[src/rtl/pkt_axi_rd_master_pkg.sv]
// pkt_axi_rd_master_pkg: shared AXI/AXIS types, constants and burst sizing helper
package pkt_axi_rd_master_pkg;
  typedef logic [15:0] udp_length_t;
  typedef logic [31:0] axi_addr_t;
  typedef logic [7:0] axi_alen_t;
  typedef logic [3:0] axi_id_t;
  localparam logic [1:0] AXI_OKAY = 2'b00;
  localparam logic [1:0] AXI_SLVERR = 2'b10;
  localparam logic [1:0] AXI_BURST_FIXED = 2'b00;
  localparam logic [2:0] AXI_SIZE_4B = 3'd2;
  typedef enum logic [1:0] {RDM_IDLE_ST, RDM_AR_ST, RDM_RDATA_ST, RDM_DRAIN_ST} fsm_rdm_t;
  typedef struct packed {
    axi_id_t awid;
    axi_addr_t awaddr;
    axi_alen_t awlen;
    logic [2:0] awsize;
    logic [1:0] awburst;
    logic awvalid;
    logic [31:0] wdata;
    logic [3:0] wstrb;
    logic wlast;
    logic wvalid;
    logic bready;
    axi_id_t arid;
    axi_addr_t araddr;
    axi_alen_t arlen;
    logic [2:0] arsize;
    logic [1:0] arburst;
    logic arvalid;
    logic rready;
  } s_axi_mosi_t;
  typedef struct packed {
    logic arready;
    logic rvalid;
    logic [31:0] rdata;
    logic [1:0] rresp;
    logic rlast;
  } s_axi_miso_t;
  typedef struct packed {
    logic tvalid;
    logic [7:0] tdata;
    logic tlast;
  } s_axis_mosi_t;
  typedef struct packed {
    logic tready;
  } s_axis_miso_t;
  function automatic logic [8:0] burst_beats(input udp_length_t rem, input int unsigned max_burst);
    logic [16:0] words;
    words = (17'(rem) + 17'd3) >> 2;
    return words > 17'(max_burst) ? 9'(max_burst) : words[8:0];
  endfunction
endpackage

[src/rtl/pkt_axi_rd_master_ser.sv]
// pkt_word_ser: holds one 32-bit word and emits its low nbytes bytes LSB-first as an AXIS byte stream
// ports: load/word/nbytes/last_word fill the buffer, flush empties it, tvalid/tdata/tlast/tready form the byte handshake,
//        drained flags acceptance of the final buffered byte
module pkt_word_ser (
  input logic clk,
  input logic rst,
  input logic load,
  input logic flush,
  input logic [31:0] word,
  input logic [2:0] nbytes,
  input logic last_word,
  input logic tready,
  output logic tvalid,
  output logic [7:0] tdata,
  output logic tlast,
  output logic drained
);
  logic [31:0] buf_word;
  logic [2:0] buf_n;
  logic buf_last;
  logic [1:0] idx;
  logic at_end;
  assign at_end = {1'b0, idx} == buf_n - 3'd1;
  assign tdata = buf_word[{idx, 3'b000} +: 8];
  assign tlast = tvalid && at_end && buf_last;
  assign drained = tvalid && tready && at_end;
  always_ff @(posedge clk or posedge rst)
    if (rst) begin
      tvalid <= 1'b0;
      buf_word <= '0;
      buf_n <= '0;
      buf_last <= 1'b0;
      idx <= '0;
    end else if (flush) begin
      tvalid <= 1'b0;
    end else if (load) begin
      tvalid <= 1'b1;
      buf_word <= word;
      buf_n <= nbytes;
      buf_last <= last_word;
      idx <= '0;
    end else if (tvalid && tready) begin
      idx <= idx + 2'd1;
      if (at_end) tvalid <= 1'b0;
    end
endmodule

[src/rtl/pkt_axi_rd_master.sv]
// pkt_axi_rd_master: AXI4 read master fetching a packet via fixed-address 32-bit bursts onto an 8-bit AXIS stream
// ports: start_i/length_i/addr_i launch a packet, axi_mosi/axi_miso carry AR and R, axis_mosi/axis_miso carry bytes,
//        busy_o while active, done_o pulses on completion, error_o pulses when an aborted packet finishes
module pkt_axi_rd_master
  import pkt_axi_rd_master_pkg::*;
#(
  parameter int unsigned MAX_BURST = 16,
  parameter axi_id_t AXI_ID = '0
) (
  input logic clk_axi,
  input logic rst_axi,
  input logic start_i,
  input udp_length_t length_i,
  input axi_addr_t addr_i,
  output s_axi_mosi_t axi_mosi,
  input s_axi_miso_t axi_miso,
  output s_axis_mosi_t axis_mosi,
  input s_axis_miso_t axis_miso,
  output logic busy_o,
  output logic done_o,
  output logic error_o
);
  fsm_rdm_t state, state_nx;
  udp_length_t rem_bytes, rem_after;
  axi_addr_t addr;
  logic [8:0] beat_cnt, beats;
  logic [2:0] buf_bytes;
  logic last_beat, done_q, error_q;
  logic arvalid, rready, acc_ar, acc_r, ok, load, flush, err_end;
  logic tvalid, tlast, drained;
  logic [7:0] tdata;
  assign beats = burst_beats(rem_bytes, MAX_BURST);
  assign acc_ar = arvalid && axi_miso.arready;
  assign acc_r = rready && axi_miso.rvalid;
  assign ok = axi_miso.rresp == AXI_OKAY;
  assign buf_bytes = rem_bytes >= 16'd4 ? 3'd4 : rem_bytes[2:0];
  assign rem_after = rem_bytes - 16'(buf_bytes);
  assign load = state == RDM_RDATA_ST && acc_r && ok;
  assign flush = state == RDM_DRAIN_ST && acc_r && axi_miso.rlast;
  assign err_end = flush || (state == RDM_RDATA_ST && acc_r && !ok && axi_miso.rlast);
  pkt_word_ser u_ser (
    .clk(clk_axi),
    .rst(rst_axi),
    .load(load),
    .flush(flush),
    .word(axi_miso.rdata),
    .nbytes(buf_bytes),
    .last_word(rem_after == '0),
    .tready(axis_miso.tready),
    .tvalid(tvalid),
    .tdata(tdata),
    .tlast(tlast),
    .drained(drained)
  );
  always_ff @(posedge clk_axi or posedge rst_axi)
    if (rst_axi) state <= RDM_IDLE_ST;
    else state <= state_nx;
  always_comb begin
    state_nx = state;
    case (state)
      RDM_IDLE_ST: state_nx = start_i && length_i != '0 ? RDM_AR_ST : RDM_IDLE_ST;
      RDM_AR_ST: state_nx = acc_ar ? RDM_RDATA_ST : RDM_AR_ST;
      RDM_RDATA_ST:
        if (acc_r && !ok) state_nx = axi_miso.rlast ? RDM_IDLE_ST : RDM_DRAIN_ST;
        else if (last_beat && (!tvalid || drained)) state_nx = rem_bytes == '0 ? RDM_IDLE_ST : RDM_AR_ST;
      RDM_DRAIN_ST: state_nx = flush ? RDM_IDLE_ST : RDM_DRAIN_ST;
      default: state_nx = RDM_IDLE_ST;
    endcase
  end
  // rready depends only on registers; last_beat stops further beats until the burst's final word drains
  always_comb begin
    arvalid = state == RDM_AR_ST;
    rready = state == RDM_DRAIN_ST || (state == RDM_RDATA_ST && !tvalid && !last_beat);
    busy_o = state != RDM_IDLE_ST;
    done_o = done_q || (state == RDM_IDLE_ST && start_i && length_i == '0);
    error_o = error_q;
    axis_mosi = '{tvalid: tvalid, tdata: tdata, tlast: tlast};
    axi_mosi = '0;
    axi_mosi.arvalid = arvalid;
    axi_mosi.rready = rready;
    if (arvalid) begin
      axi_mosi.arid = AXI_ID;
      axi_mosi.araddr = addr;
      axi_mosi.arlen = axi_alen_t'(beats - 9'd1);
      axi_mosi.arsize = AXI_SIZE_4B;
      axi_mosi.arburst = AXI_BURST_FIXED;
    end
  end
  always_ff @(posedge clk_axi or posedge rst_axi)
    if (rst_axi) begin
      rem_bytes <= '0;
      addr <= '0;
      beat_cnt <= '0;
      last_beat <= 1'b0;
      done_q <= 1'b0;
      error_q <= 1'b0;
    end else begin
      done_q <= tvalid && axis_miso.tready && tlast;
      error_q <= err_end;
      if (state == RDM_IDLE_ST && start_i) begin
        rem_bytes <= length_i;
        addr <= addr_i;
      end
      if (acc_ar) begin
        beat_cnt <= beats;
        last_beat <= 1'b0;
      end
      if (load) begin
        rem_bytes <= rem_after;
        beat_cnt <= beat_cnt - 9'd1;
        if (beat_cnt == 9'd1 || axi_miso.rlast) last_beat <= 1'b1;
      end
    end
endmodule

[config.mk]
export PLATFORM = ihp-sg13g2
export DESIGN_NAME = pkt_axi_rd_master
export DESIGN_NICKNAME = d
export VERILOG_FILES = /design/src/rtl/pkt_axi_rd_master_pkg.sv /design/src/rtl/pkt_axi_rd_master_ser.sv /design/src/rtl/pkt_axi_rd_master.sv
export SDC_FILE = /design/constraint.sdc
export NUM_CORES = 1
export LEC_CHECK = 0
export BUFFER_PORTS_ARGS = -buffer_cell sg13g2_buf_2
export CORE_MARGIN = 25
export CORE_UTILIZATION = 49
export DETAILED_ROUTE_END_ITERATION = 10
export GPL_TIMING_DRIVEN = 1
export PLACE_DENSITY = 0.85
export SLEW_MARGIN = 15
export SYNTH_ARGS = -nofsm -noshare
export SYNTH_HDL_FRONTEND = slang
export SYNTH_SLANG_ARGS = --single-unit
[constraint.sdc]
create_clock -name clk_axi -period 3.45 [get_ports clk_axi]
set_clock_uncertainty 0.2 [all_clocks]
set_input_delay 0 -clock clk_axi [delete_from_list [all_inputs] [get_ports clk_axi]]
set_output_delay 0 -clock clk_axi [all_outputs]
set_load 0.1 [all_outputs]
# After elaboration in Yosys (flattened, before gate mapping)
# Cells that the tools add are included.
# totals
ff_bits	101
inputBits	89
output_inout_bits	153
wordCells	95
# classes
addsub	6
n_lt_le_gt_ge	2
n_eq_ne	6
shifts	1
muxes	24
n_bitwise	1
n_reduce_logical	43
# ops
cell	n
$logic_not 16->1	3
$mux 45	1
$mux 16	2
$shiftx 32x6->8	1
$mux 9	3
$logic_and 1x1->1	20
$add 16x2->17 const B	1
$ge 16x3->1 const B	1
$reduce_bool 16->1	1
$sub 16x3->16	1
$gt 15x5->1 const B	1
$mux 2	7
$eq 9x1->1 const B	1
$mux 1	9
$sub 9x1->9 const B	1
$pmux 2 s4	1
$reduce_bool 2->1	4
$sub 8x1->8 const B	1
$reduce_and 2->1	3
$reduce_bool 3->1	2
$logic_or 1x1->1	5
$eq 2x2->1 const B	2
$logic_not 2->1	2
$eq 2x3->1	1
other kinds (7)	9

# Logic depth before layout (Yosys ltp)
# Gate-level depths: netlist (run 1).
# logic_depth
ltp_word	9
ltp_mapped	8
ltp_nobuf	6

# Hierarchy
# Synthesis (run 1) repeated with hierarchy kept, for this count alone.
# unflattened
cells_unflattened	572
area_unflattened_um2	9955.3
# modules_own_cells
mod	instances	cells_each	area_per_inst_um2	seq_area_each_um2
pkt_axi_rd_master	1	453	6720.3	3037.3
pkt_word_ser	1	119	3235.1	1910.6

# Least setup slack after synthesis (run 1)
# Ideal clock, no wire load.
# synth_timing
kind	register to output
from	register rem_bytes[8]
to	output port axi_mosi[12] in the netlist's numbering
arrival_ps	2289
required_ps	3250
slack_ps	961
stages_incl_launch_ff	7
path_buffers	3
path_cell_list	dfrbpq_1 -> buf_16 -> nor4_2 -> nand4_1 -> buf_2 -> nor3_1 -> buf_1
# synth_lines
item	line_no	text
from (decl)	pkt_axi_rd_master.sv:24	udp_length_t rem_bytes, rem_after;
from (signal assigned)	pkt_axi_rd_master.sv:101	rem_bytes <= length_i;
from (signal assigned)	pkt_axi_rd_master.sv:109	rem_bytes <= rem_after;
to (decl)	pkt_axi_rd_master.sv:15	output s_axi_mosi_t axi_mosi,

# Final worst setup path (run 1)
# layout_timing
from	register state[0]
to	register rem_bytes[7]
# layout_via
elab_chain_cells	8
# layout_lines
item	line_no	text
from (decl)	pkt_axi_rd_master.sv:23	fsm_rdm_t state, state_nx;
from (signal assigned)	pkt_axi_rd_master.sv:57	else state <= state_nx;
$eq 2x2->1	pkt_axi_rd_master.sv:38, pkt_axi_rd_master.sv:73	
$logic_and 1x1->1 (2 in series)	pkt_axi_rd_master.sv:73	rready = state == RDM_DRAIN_ST || (state == RDM_RDATA_ST && !tvalid && !last_beat);
$logic_or 1x1->1	pkt_axi_rd_master.sv:73	
$logic_and 1x1->1	pkt_axi_rd_master.sv:34	assign acc_r = rready && axi_miso.rvalid;
$logic_and 1x1->1 (2 in series)	pkt_axi_rd_master.sv:38	assign load = state == RDM_RDATA_ST && acc_r && ok;
$mux 16 or $reduce_bool 2->1 (tied branches)	n/a	
# Several ways; a longest one is shown, not always the timed one.
# A chain may end at the register's enable or synchronous reset.

==> flow_summary.toml, run 1 <==
[run_status]
status = "complete, but fails checks"
failing_checks = "fanout limit"

[worst_setup_path]
crit_fanout = 8
reg2reg_slack_ps = 1070
worstSetupEndpointType = "flop"
r2r_cells = 9
worstPathRequired_ps = 3420
critical_path.endpoint = "rem_bytes[7]"
timing.rr.end = "rem_bytes[7]"
timing.critical_path.from_type = "flop"
critical_path.startpoint = "state[0]"
worst_setup_path_type = "reg2reg"
worst_r2r_startpoint = "state[0]"
crit_arrival_ps = 2360

[timing]
fin_ws_ps = 1068
final_critical_period_ps = 2382
total_count_of_max_transition_violations_in_the_final_report = 0
max-slew-margin-rel_pct = 82.06
final.setup.tns_ps = 0
fanout_violations = 1
worst_pin_slew_ps = 449.8
rsz_0062_raised_after_global_routing = "no"
max_clock_freq_mhz = 419.8
timing_hold_violations_final = 0
final_setup_violations = 0
layout_worst_path_cycle_share_pct = 69.04

[run]
maxCapViolations = 0

[routing]
dr.pass1.iters = 4
detail-route-antenna-nets = 0
routed-wl-metal4_mm = 1.187
route.layer.metal2.wl_mm = 14.71
dr.first_iter.drc_count = 372
detail_route.wirelength_mm = 27.72
viasPerCell = 5.739
metal3_length_mm = 11.79
drcViolationCount = 0
dr_total_vias = 4964
final_routed_wire_length_divided_by_cell_count_microns = 32.04

[global_route]
antenna_violations_before_repair = 0
grt_first_pass_wirelength_mm = 40.44
pin_count_of_the_biggest_net_entering_global_routing = 17
global_route.usage.total_pct = 9.767
via_count_of_the_first_global_routing_pass = 5158
gr-total-overflow = 0

[layout]
antenna_cells_inserted = 0
nNetsFinal = 945
flow.area_growth_from_synthesis_pct = 36.02
final_cell_mix = "buf_2 (144), dlygate4sd3_1 (108), dfrbpq_1 (101), tielo (97), mux2_1 (69)"
utilization_pct = 69.15
layout-drive-gt1-share_pct = 19.54
layout_commonest_cell = "buf_2"

[floorplan]
design.core.area_sq_um = 20070
floorplan.io_pins = 242
die_area_sq_um = 37760
initial_utilization_pct = 50.84
floorplan.rows = 37
tapCellCount = 0
die_height_microns = 194.3
dieWidth_microns = 194.3

[clocking]
num_cts_buffers = 17
cts_repair_resize_count = 0
cts_tree = "done"
cts.sinks = 101
cts-htree-levels = 4
cts_root_buffer = "buf_8"
clkLatencyLatePin_ps = 290
bufs_on_longest_clock_path = 2
clk_pin_slew_ps = 30

[placed_design]
detailed_place_hpwl_mm = 19.72
place_worst_setup_slack_ps = 1587
port-buffer-count = 144
globalplace.congestion = 0.6093

[synth]
netlist_instances = 587
yosysWarningCount = 1
mappedNetlistArea_sq_um = 10200
synth_cell_types = 37
synth_area_per_cell_sq_um = 17.38
synth_ff_type = "dfrbpq_1"
ys_seq_area_share_pct = 48.49
postSynthRegisterBits = 101

[power_and_ir_drop]
max-vdd-ir-drop_uv = 7592
power_per_cell_area_nw_per_um2 = 456.7
power_leakage_nw = 525.1

[hold_path]
hp-class = "in2reg"
[area by class of cell]
cell class | count | area [sq um]
fill | 805 | 6193
sequential | 101 | 4948
multi-input combinational | 331 | 3968
timing repair buffer | 293 | 3368
clock buffer | 17 | 749.3
tie | 97 | 704.0
inverter | 15 | 83.46
clock inverter | 11 | 59.88
[how the worst min path moves through the flow]
stage / startpoint / to / cells after the start
after detailed placement: length_i[15] / rem_bytes[15] / 3
after floorplan: axis_miso / done_q / 1
after CTS: axi_miso[5] / u_ser.buf_word[2] / 3
final: addr_i[25] / addr[25] / 3
after global routing: axi_miso[14] / u_ser.buf_word[11] / 3
after global placement: length_i[15] / rem_bytes[15] / 3
[cells by family (layout without fill, tap and decap cells)]
| group | Yosys count | in the layout | synth area share [%] |
|---|---|---|---|
| compound gates | 57 | 57 | 5.474 |
| xor+xnor | 6 | 6 | 0.8535 |
| simple gates | 191 | 191 | 17.30 |
| flops | 101 | 101 | 48.49 |
| other cells | 1 | 97 | 0.07113 |
| mux | 77 | 77 | 15.26 |
| buf+inv | 154 | 336 | 12.55 |
[cells in the mapped netlist (8+ instances only)]
| cell | n | area (sq um) |
|---|---|---|
| a21oi_1 | 11 | 99.79 |
| and2_1 | 46 | 417.3 |
| buf_1 | 120 | 870.9 |
| buf_2 | 11 | 99.79 |
| dfrbpq_1 | 101 | 4948 |
| inv_1 | 14 | 76.20 |
| mux2_1 | 69 | 1252 |
| mux4_1 | 8 | 304.8 |
| nand2_1 | 37 | 268.5 |
| nand3_1 | 25 | 226.8 |
| nor2_1 | 24 | 174.2 |
| nor3_1 | 10 | 90.72 |
| o21ai_1 | 32 | 290.3 |
[metrics by stage]
| stage | instance area [sq um] | instances | hold slack [ps] | total power [W] |
|---|---|---|---|---|
| floorplan | 10900 | 683 | -113.5 | 0.004676 |
| detailed placement | 11310 | 729 | -26.16 | 0.005065 |
| finish | 13880 | 865 | 60.67 | 0.006339 |
| CTS | 13880 | 865 | 34.94 | 0.006296 |
| global placement | 11310 | 729 | -27.84 | 0.004990 |
| global route | 13880 | 865 | 28.65 | 0.006567 |
[per-layer routing]
metal / GRT usage (%) / vias to the layer above / share of wire (%)
Metal1: - / 2428 / -
Metal2: 25.27 / 2307 / 53
Metal3: 14.67 / 224 / 43
Metal5: 0 / - / 0.11
Metal4: 0.3588 / 5 / 4.3
[where the power goes]
part | total [W] | switching [W] | internal (W)
combinational | 0.00271 | 0.00183 | 0.000886
clock | 0.00106 | 0.000352 | 0.000703
sequential | 0.00257 | 0.000262 | 0.00231
total | 0.00634 | 0.00244 | 0.00390
[sequential cells by signal, indices dropped and copies added, names as in the netlist, 2 cells and up]
name / count
u_ser.buf_n: 3
u_ser.buf_word: 32
rem_bytes: 16
u_ser.idx: 2
addr: 32
state: 2
beat_cnt: 9
[critical path, cell delays in order, from the launching register on]
cell and delay [ps]:
dfrbpq_1 210, nand2b_2 180, nor4_2 190, dlygate4sd3_1 420
buf_1 160, buf_1 200, nand3b_1 150, nand3_1 80
nand3_1 70, dlygate4sd3_1 400
[timing repair]
item,4_1_cts,5_1_grt
hold buffers,108,0
setup buffers,0,0
endpoints found under the hold margin,102,0
Power figures use the tool's default switching activity.
==> run 2: changes to the inputs <==
==> constraint.sdc (replaced) <==
create_clock -name clk_axi -period 2.4 [get_ports clk_axi]
set_clock_uncertainty 0.2 [all_clocks]
set_input_delay 0 -clock clk_axi [delete_from_list [all_inputs] [get_ports clk_axi]]
set_output_delay 0 -clock clk_axi [all_outputs]
set_load 0.1 [all_outputs]
==> flow_summary.toml, run 2 (same netlist as run 1, synthesis figures left out) <==
[routing]
final_routed_wire_length_divided_by_cell_count_microns = 31.82
detail_route.wirelength_mm = 27.59
viasPerCell = 5.686
dr.pass1.iters = 5
drcViolationCount = 0
dr_total_vias = 4930
dr.first_iter.drc_count = 319
detail-route-antenna-nets = 0

[timing]
layout_worst_path_cycle_share_pct = 94.41
rsz_0062_raised_after_global_routing = "no"
fanout_violations = 1
final_setup_violations = 0
final_critical_period_ps = 2266
max-slew-margin-rel_pct = 81.79
finalHoldWorstSlack_ps = 27.66
max_clock_freq_mhz = 441.3
final.setup.tns_ps = 0
timing_hold_violations_final = 0
worst_pin_slew_ps = 456.6
total_count_of_max_transition_violations_in_the_final_report = 0

[clocking]
bufs_on_longest_clock_path = 2
cts.sinks = 101
cts_tree = "done"
hold_buffers = 105
setup_buffers_after_cts = 0
clkLatencyLatePin_ps = 300
cts_root_buffer = "buf_8"
clk_pin_slew_ps = 30
cts-htree-levels = 4
cts_repair_resize_count = 0
num_cts_buffers = 17

[worst_setup_path]
crit_arrival_ps = 2240
ordered_cell_list_for_the_critical_path = "nor2_1 > and2_1 > buf_1 > buf_1 > a22oi_1 > dlygate4sd3_1 > a22oi_1 > dlygate4sd3_1"
crit_fanout = 8
timing.critical_path.from_type = "flop"
cp_slowest_stage_delay_ps = 400
cp.buffers_inverters = 4
worstSetupEndpointType = "flop"
timing.critical_path.max_delay_family = "buffers and inverters"
worstPathRequired_ps = 2380
critical-path-slowest-cell = "dlygate4sd3_1"
worst_setup_path_type = "reg2reg"

[floorplan]
design.core.area_sq_um = 20070
tapCellCount = 0
floorplan.rows = 37
floorplan.io_pins = 242
initial_utilization_pct = 50.84
die_height_microns = 194.3
dieWidth_microns = 194.3
die_area_sq_um = 37760

[placed_design]
port-buffer-count = 144
globalplace.congestion = 0.6163
placedCellCount = 734
detailed_place_hpwl_mm = 19.88

[layout]
flow.area_growth_from_synthesis_pct = 36.01
multiInputGateArea_sq_um = 3975
filler_cell_count = 833
final_cell_mix = "buf_2 (146), dlygate4sd3_1 (105), dfrbpq_1 (101), tielo (97), mux2_1 (69)"
nNetsFinal = 947
layout-drive-gt1-share_pct = 19.84
seq_cell_area_sq_um = 4948
antenna_cells_inserted = 0
utilization_pct = 69.14
layout_commonest_cell = "buf_2"
reg.largest.list = "addr (32), u_ser.buf_word (32), rem_bytes (16)"
layout.cells.non_filler = 867

[power_and_ir_drop]
power_leakage_nw = 521.2
finalPower_w = 0.009104
power_per_cell_area_nw_per_um2 = 656.0
max-vdd-ir-drop_uv = 18150

[global_route]
via_count_of_the_first_global_routing_pass = 5130
grt_first_pass_wirelength_mm = 40.44
global_route.usage.total_pct = 9.851
antenna_violations_before_repair = 0
pin_count_of_the_biggest_net_entering_global_routing = 17
gr-total-overflow = 0

[run]
maxCapViolations = 0

[run_status]
status = "complete, but fails checks"
failing_checks = "fanout limit"

[hold_path]
hp-class = "in2reg"
[run 2: worst min-delay path: stages]
cell    delay (ps)
buf_2           60
and2_1         140
buf_1          150
mux2_1         110
[run 2: routing by layer]
layer   global-route usage (%)  routed length [microns]  up-vias
Metal2                   24.72                    14120     2273
Metal3                   14.92                    11980      220
Metal5                       0                        0        -
Metal4                  0.9688                     1489        2
Metal1                       -                        -     2435
[run 2: layout make-up]
cell class	count	share of cell area [%]
sequential	101	35.65
multi-input combinational	331	28.64
timing repair buffer	295	24.20
clock buffer	17	5.399
tie	97	5.073
inverter	15	0.6014
clock inverter	11	0.4314
[run 2: worst paths after layout]
check,from,endpoint,slack [ps],cells after the start
max,state[1],state[0],130,8
min,start_i,addr[18],30,4
max reg2reg,state[1],state[0],130,8
min reg2reg,u_ser.buf_last,u_ser.buf_last,90,2
max in group asynchronous,rst_axi,error_o,1050,6
min in group asynchronous,rst_axi,u_ser.buf_word[26],230,3
[run 2: power breakdown]
part / switching (W) / internal, W
logic: 0.00259 / 0.00129
clock network: 0.000498 / 0.00101
registers: 0.000395 / 0.00332
[run 2: stage by stage]
step	setup WS, ps	area [sq um]
after floorplan	253.7	10910
after global placement	612.9	11350
after detailed placement	561.9	11350
after CTS	168.5	13880
after global routing	6.161	13880
final	134.2	13880
==> run 3: changes to the inputs <==
==> constraint.sdc (replaced) <==
create_clock -name clk_axi -period 2.93 [get_ports clk_axi]
set_clock_uncertainty 0.2 [all_clocks]
set_input_delay 0 -clock clk_axi [delete_from_list [all_inputs] [get_ports clk_axi]]
set_output_delay 0 -clock clk_axi [all_outputs]
set_load 0.1 [all_outputs]
==> flow_summary.toml, run 3 (same netlist as run 1, synthesis figures left out) <==
[placed_design]
place_worst_setup_slack_ps = 1068
placedCellCount = 729
globalplace.congestion = 0.6100
port-buffer-count = 144
post_dp_cell_area_sq_um = 11310
detailed_place_hpwl_mm = 19.98

[worst_setup_path]
timing.critical_path.from_type = "flop"
worstSetupEndpointType = "flop"
ordered_cell_list_for_the_critical_path = "nor4_1 > nand4_1 > or2_1 > nor2_2 > o21ai_1 > dlygate4sd3_1"
critical-path-slowest-cell = "nand4_1"
crit_arrival_ps = 2150
worst_setup_path_type = "reg2reg"
timing.critical_path.max_delay_family = "simple AND/OR/NAND/NOR gates"
cp.buffers_inverters = 1
crit_fanout = 8
worstPathRequired_ps = 2900
cp_slowest_stage_delay_ps = 470
reg2reg_slack_ps = 750

[layout]
antenna_cells_inserted = 0
reg.largest.list = "addr (32), u_ser.buf_word (32), rem_bytes (16)"
final_cell_mix = "buf_2 (144), dlygate4sd3_1 (103), dfrbpq_1 (101), tielo (97), mux2_1 (69)"
post-route-cell-area_sq_um = 13800
layout.cells.non_filler = 860
filler_cell_count = 842
nNetsFinal = 940
flow.area_growth_from_synthesis_pct = 35.22
layout-drive-gt1-share_pct = 19.65
layout_commonest_cell = "buf_2"

[routing]
dr_total_vias = 4865
final_routed_wire_length_divided_by_cell_count_microns = 31.55
route.layer.metal2.wl_mm = 14.47
detail-route-antenna-nets = 0
metal3_length_mm = 11.70
drcViolationCount = 0
detail_route.wirelength_mm = 27.13
dr.pass1.iters = 4
viasPerCell = 5.657
dr.first_iter.drc_count = 328
routed-wl-metal4_microns = 968

[power_and_ir_drop]
power_per_cell_area_nw_per_um2 = 537.9
max-vdd-ir-drop_uv = 6500
power_leakage_nw = 522.3

[global_route]
global_route.usage.total_pct = 9.649
pin_count_of_the_biggest_net_entering_global_routing = 17
via_count_of_the_first_global_routing_pass = 5090
gr-total-overflow = 0
busiest_layer = "Metal2"
antenna_violations_before_repair = 0
grt_first_pass_wirelength_mm = 39.83
use_metal4_pct = 0.3947
groute.layer.metal3.usage_pct = 14.40
grtUsagemetal2_pct = 25.04

[floorplan]
die_area_sq_um = 37760
die_height_microns = 194.3
tapCellCount = 0
design.core.area_sq_um = 20070
floorplan.io_pins = 242
floorplan.rows = 37
dieWidth_microns = 194.3
initial_utilization_pct = 50.84

[timing]
max_clock_freq_mhz = 459.5
fin_ws_ps = 753.7
max-slew-margin-rel_pct = 81.78
worst_pin_slew_ps = 456.7
final_critical_period_ps = 2176
layout_worst_path_cycle_share_pct = 74.28
final.setup.tns_ps = 0
timing_hold_violations_final = 0
fanout_violations = 1
total_count_of_max_transition_violations_in_the_final_report = 0
rsz_0062_raised_after_global_routing = "no"
final_setup_violations = 0

[clocking]
bufs_on_longest_clock_path = 2
cts_tree = "done"
cts-htree-levels = 4
num_cts_buffers = 17
hold_buffers = 103
clk_pin_slew_ps = 30
clkLatencyLatePin_ps = 300
cts.sinks = 101
cts_repair_resize_count = 0
setup_buffers_after_cts = 0
cts_root_buffer = "buf_8"

[run]
maxCapViolations = 0

[hold_path]
hp-class = "in2reg"

[run_status]
failing_checks = "fanout limit"
status = "complete, but fails checks"
-- run 3: changes by cell type in the layout (fill, tap and decap cells not counted), sizes merged --
cell and change:
buf -5, dlygate4sd3 -2
-- run 3: area by class of cell --
class                      instances  area, sq um  area share [%]
clock buffer                      17        749.3           5.431
inverter                          15        83.46          0.6049
clock inverter                    11        59.88          0.4339
sequential                       101         4948           35.86
multi-input combinational        331         3968           28.76
timing repair buffer             288         3286           23.81
tie                               97        704.0           5.102
-- run 3: metrics by stage --
step                total power [W]  hold slack (ps)  util, %
finish                     0.007422            12.91    68.74
global route               0.007710            40.18    68.74
CTS                        0.007397            2.694    68.74
detailed placement         0.005964           -10.30    56.33
global placement           0.005880           -28.45    56.33
floorplan                  0.005505           -113.5        -
-- run 3: final timing paths --
kind,start,endpoint,depth (start not counted)
max in group asynchronous,rst_axi,addr[31],6
hold / removal,axi_miso[1],u_ser.buf_n[2],4
setup reg to reg,rem_bytes[4],rem_bytes[1],6
min in group asynchronous,rst_axi,u_ser.buf_word[31],3
setup / recovery,rem_bytes[4],rem_bytes[1],6
hold reg to reg,u_ser.buf_last,u_ser.buf_last,2
-- run 3: power breakdown --
group | internal, W | total (W) | switching (W)
sequential | 0.00272 | 0.00302 | 0.000298
combinational | 0.00104 | 0.00317 | 0.00212
clock | 0.000828 | 0.00124 | 0.000410
-- run 3: layer usage --
| metal | up-vias | share of wire, % |
|---|---|---|
| Metal1 | 2423 | - |
| Metal2 | 2280 | 53 |
| Metal3 | 162 | 43 |
| Metal4 | 0 | 3.6 |
| Metal5 | - | 0 |
-- run 3: worst reg2reg max path, delay by kind of cell (launching register included) --
kind	cells	stage delay [ps]
compound gates	1	90
flops	1	250
simple gates	4	1120
buf+inv	1	390
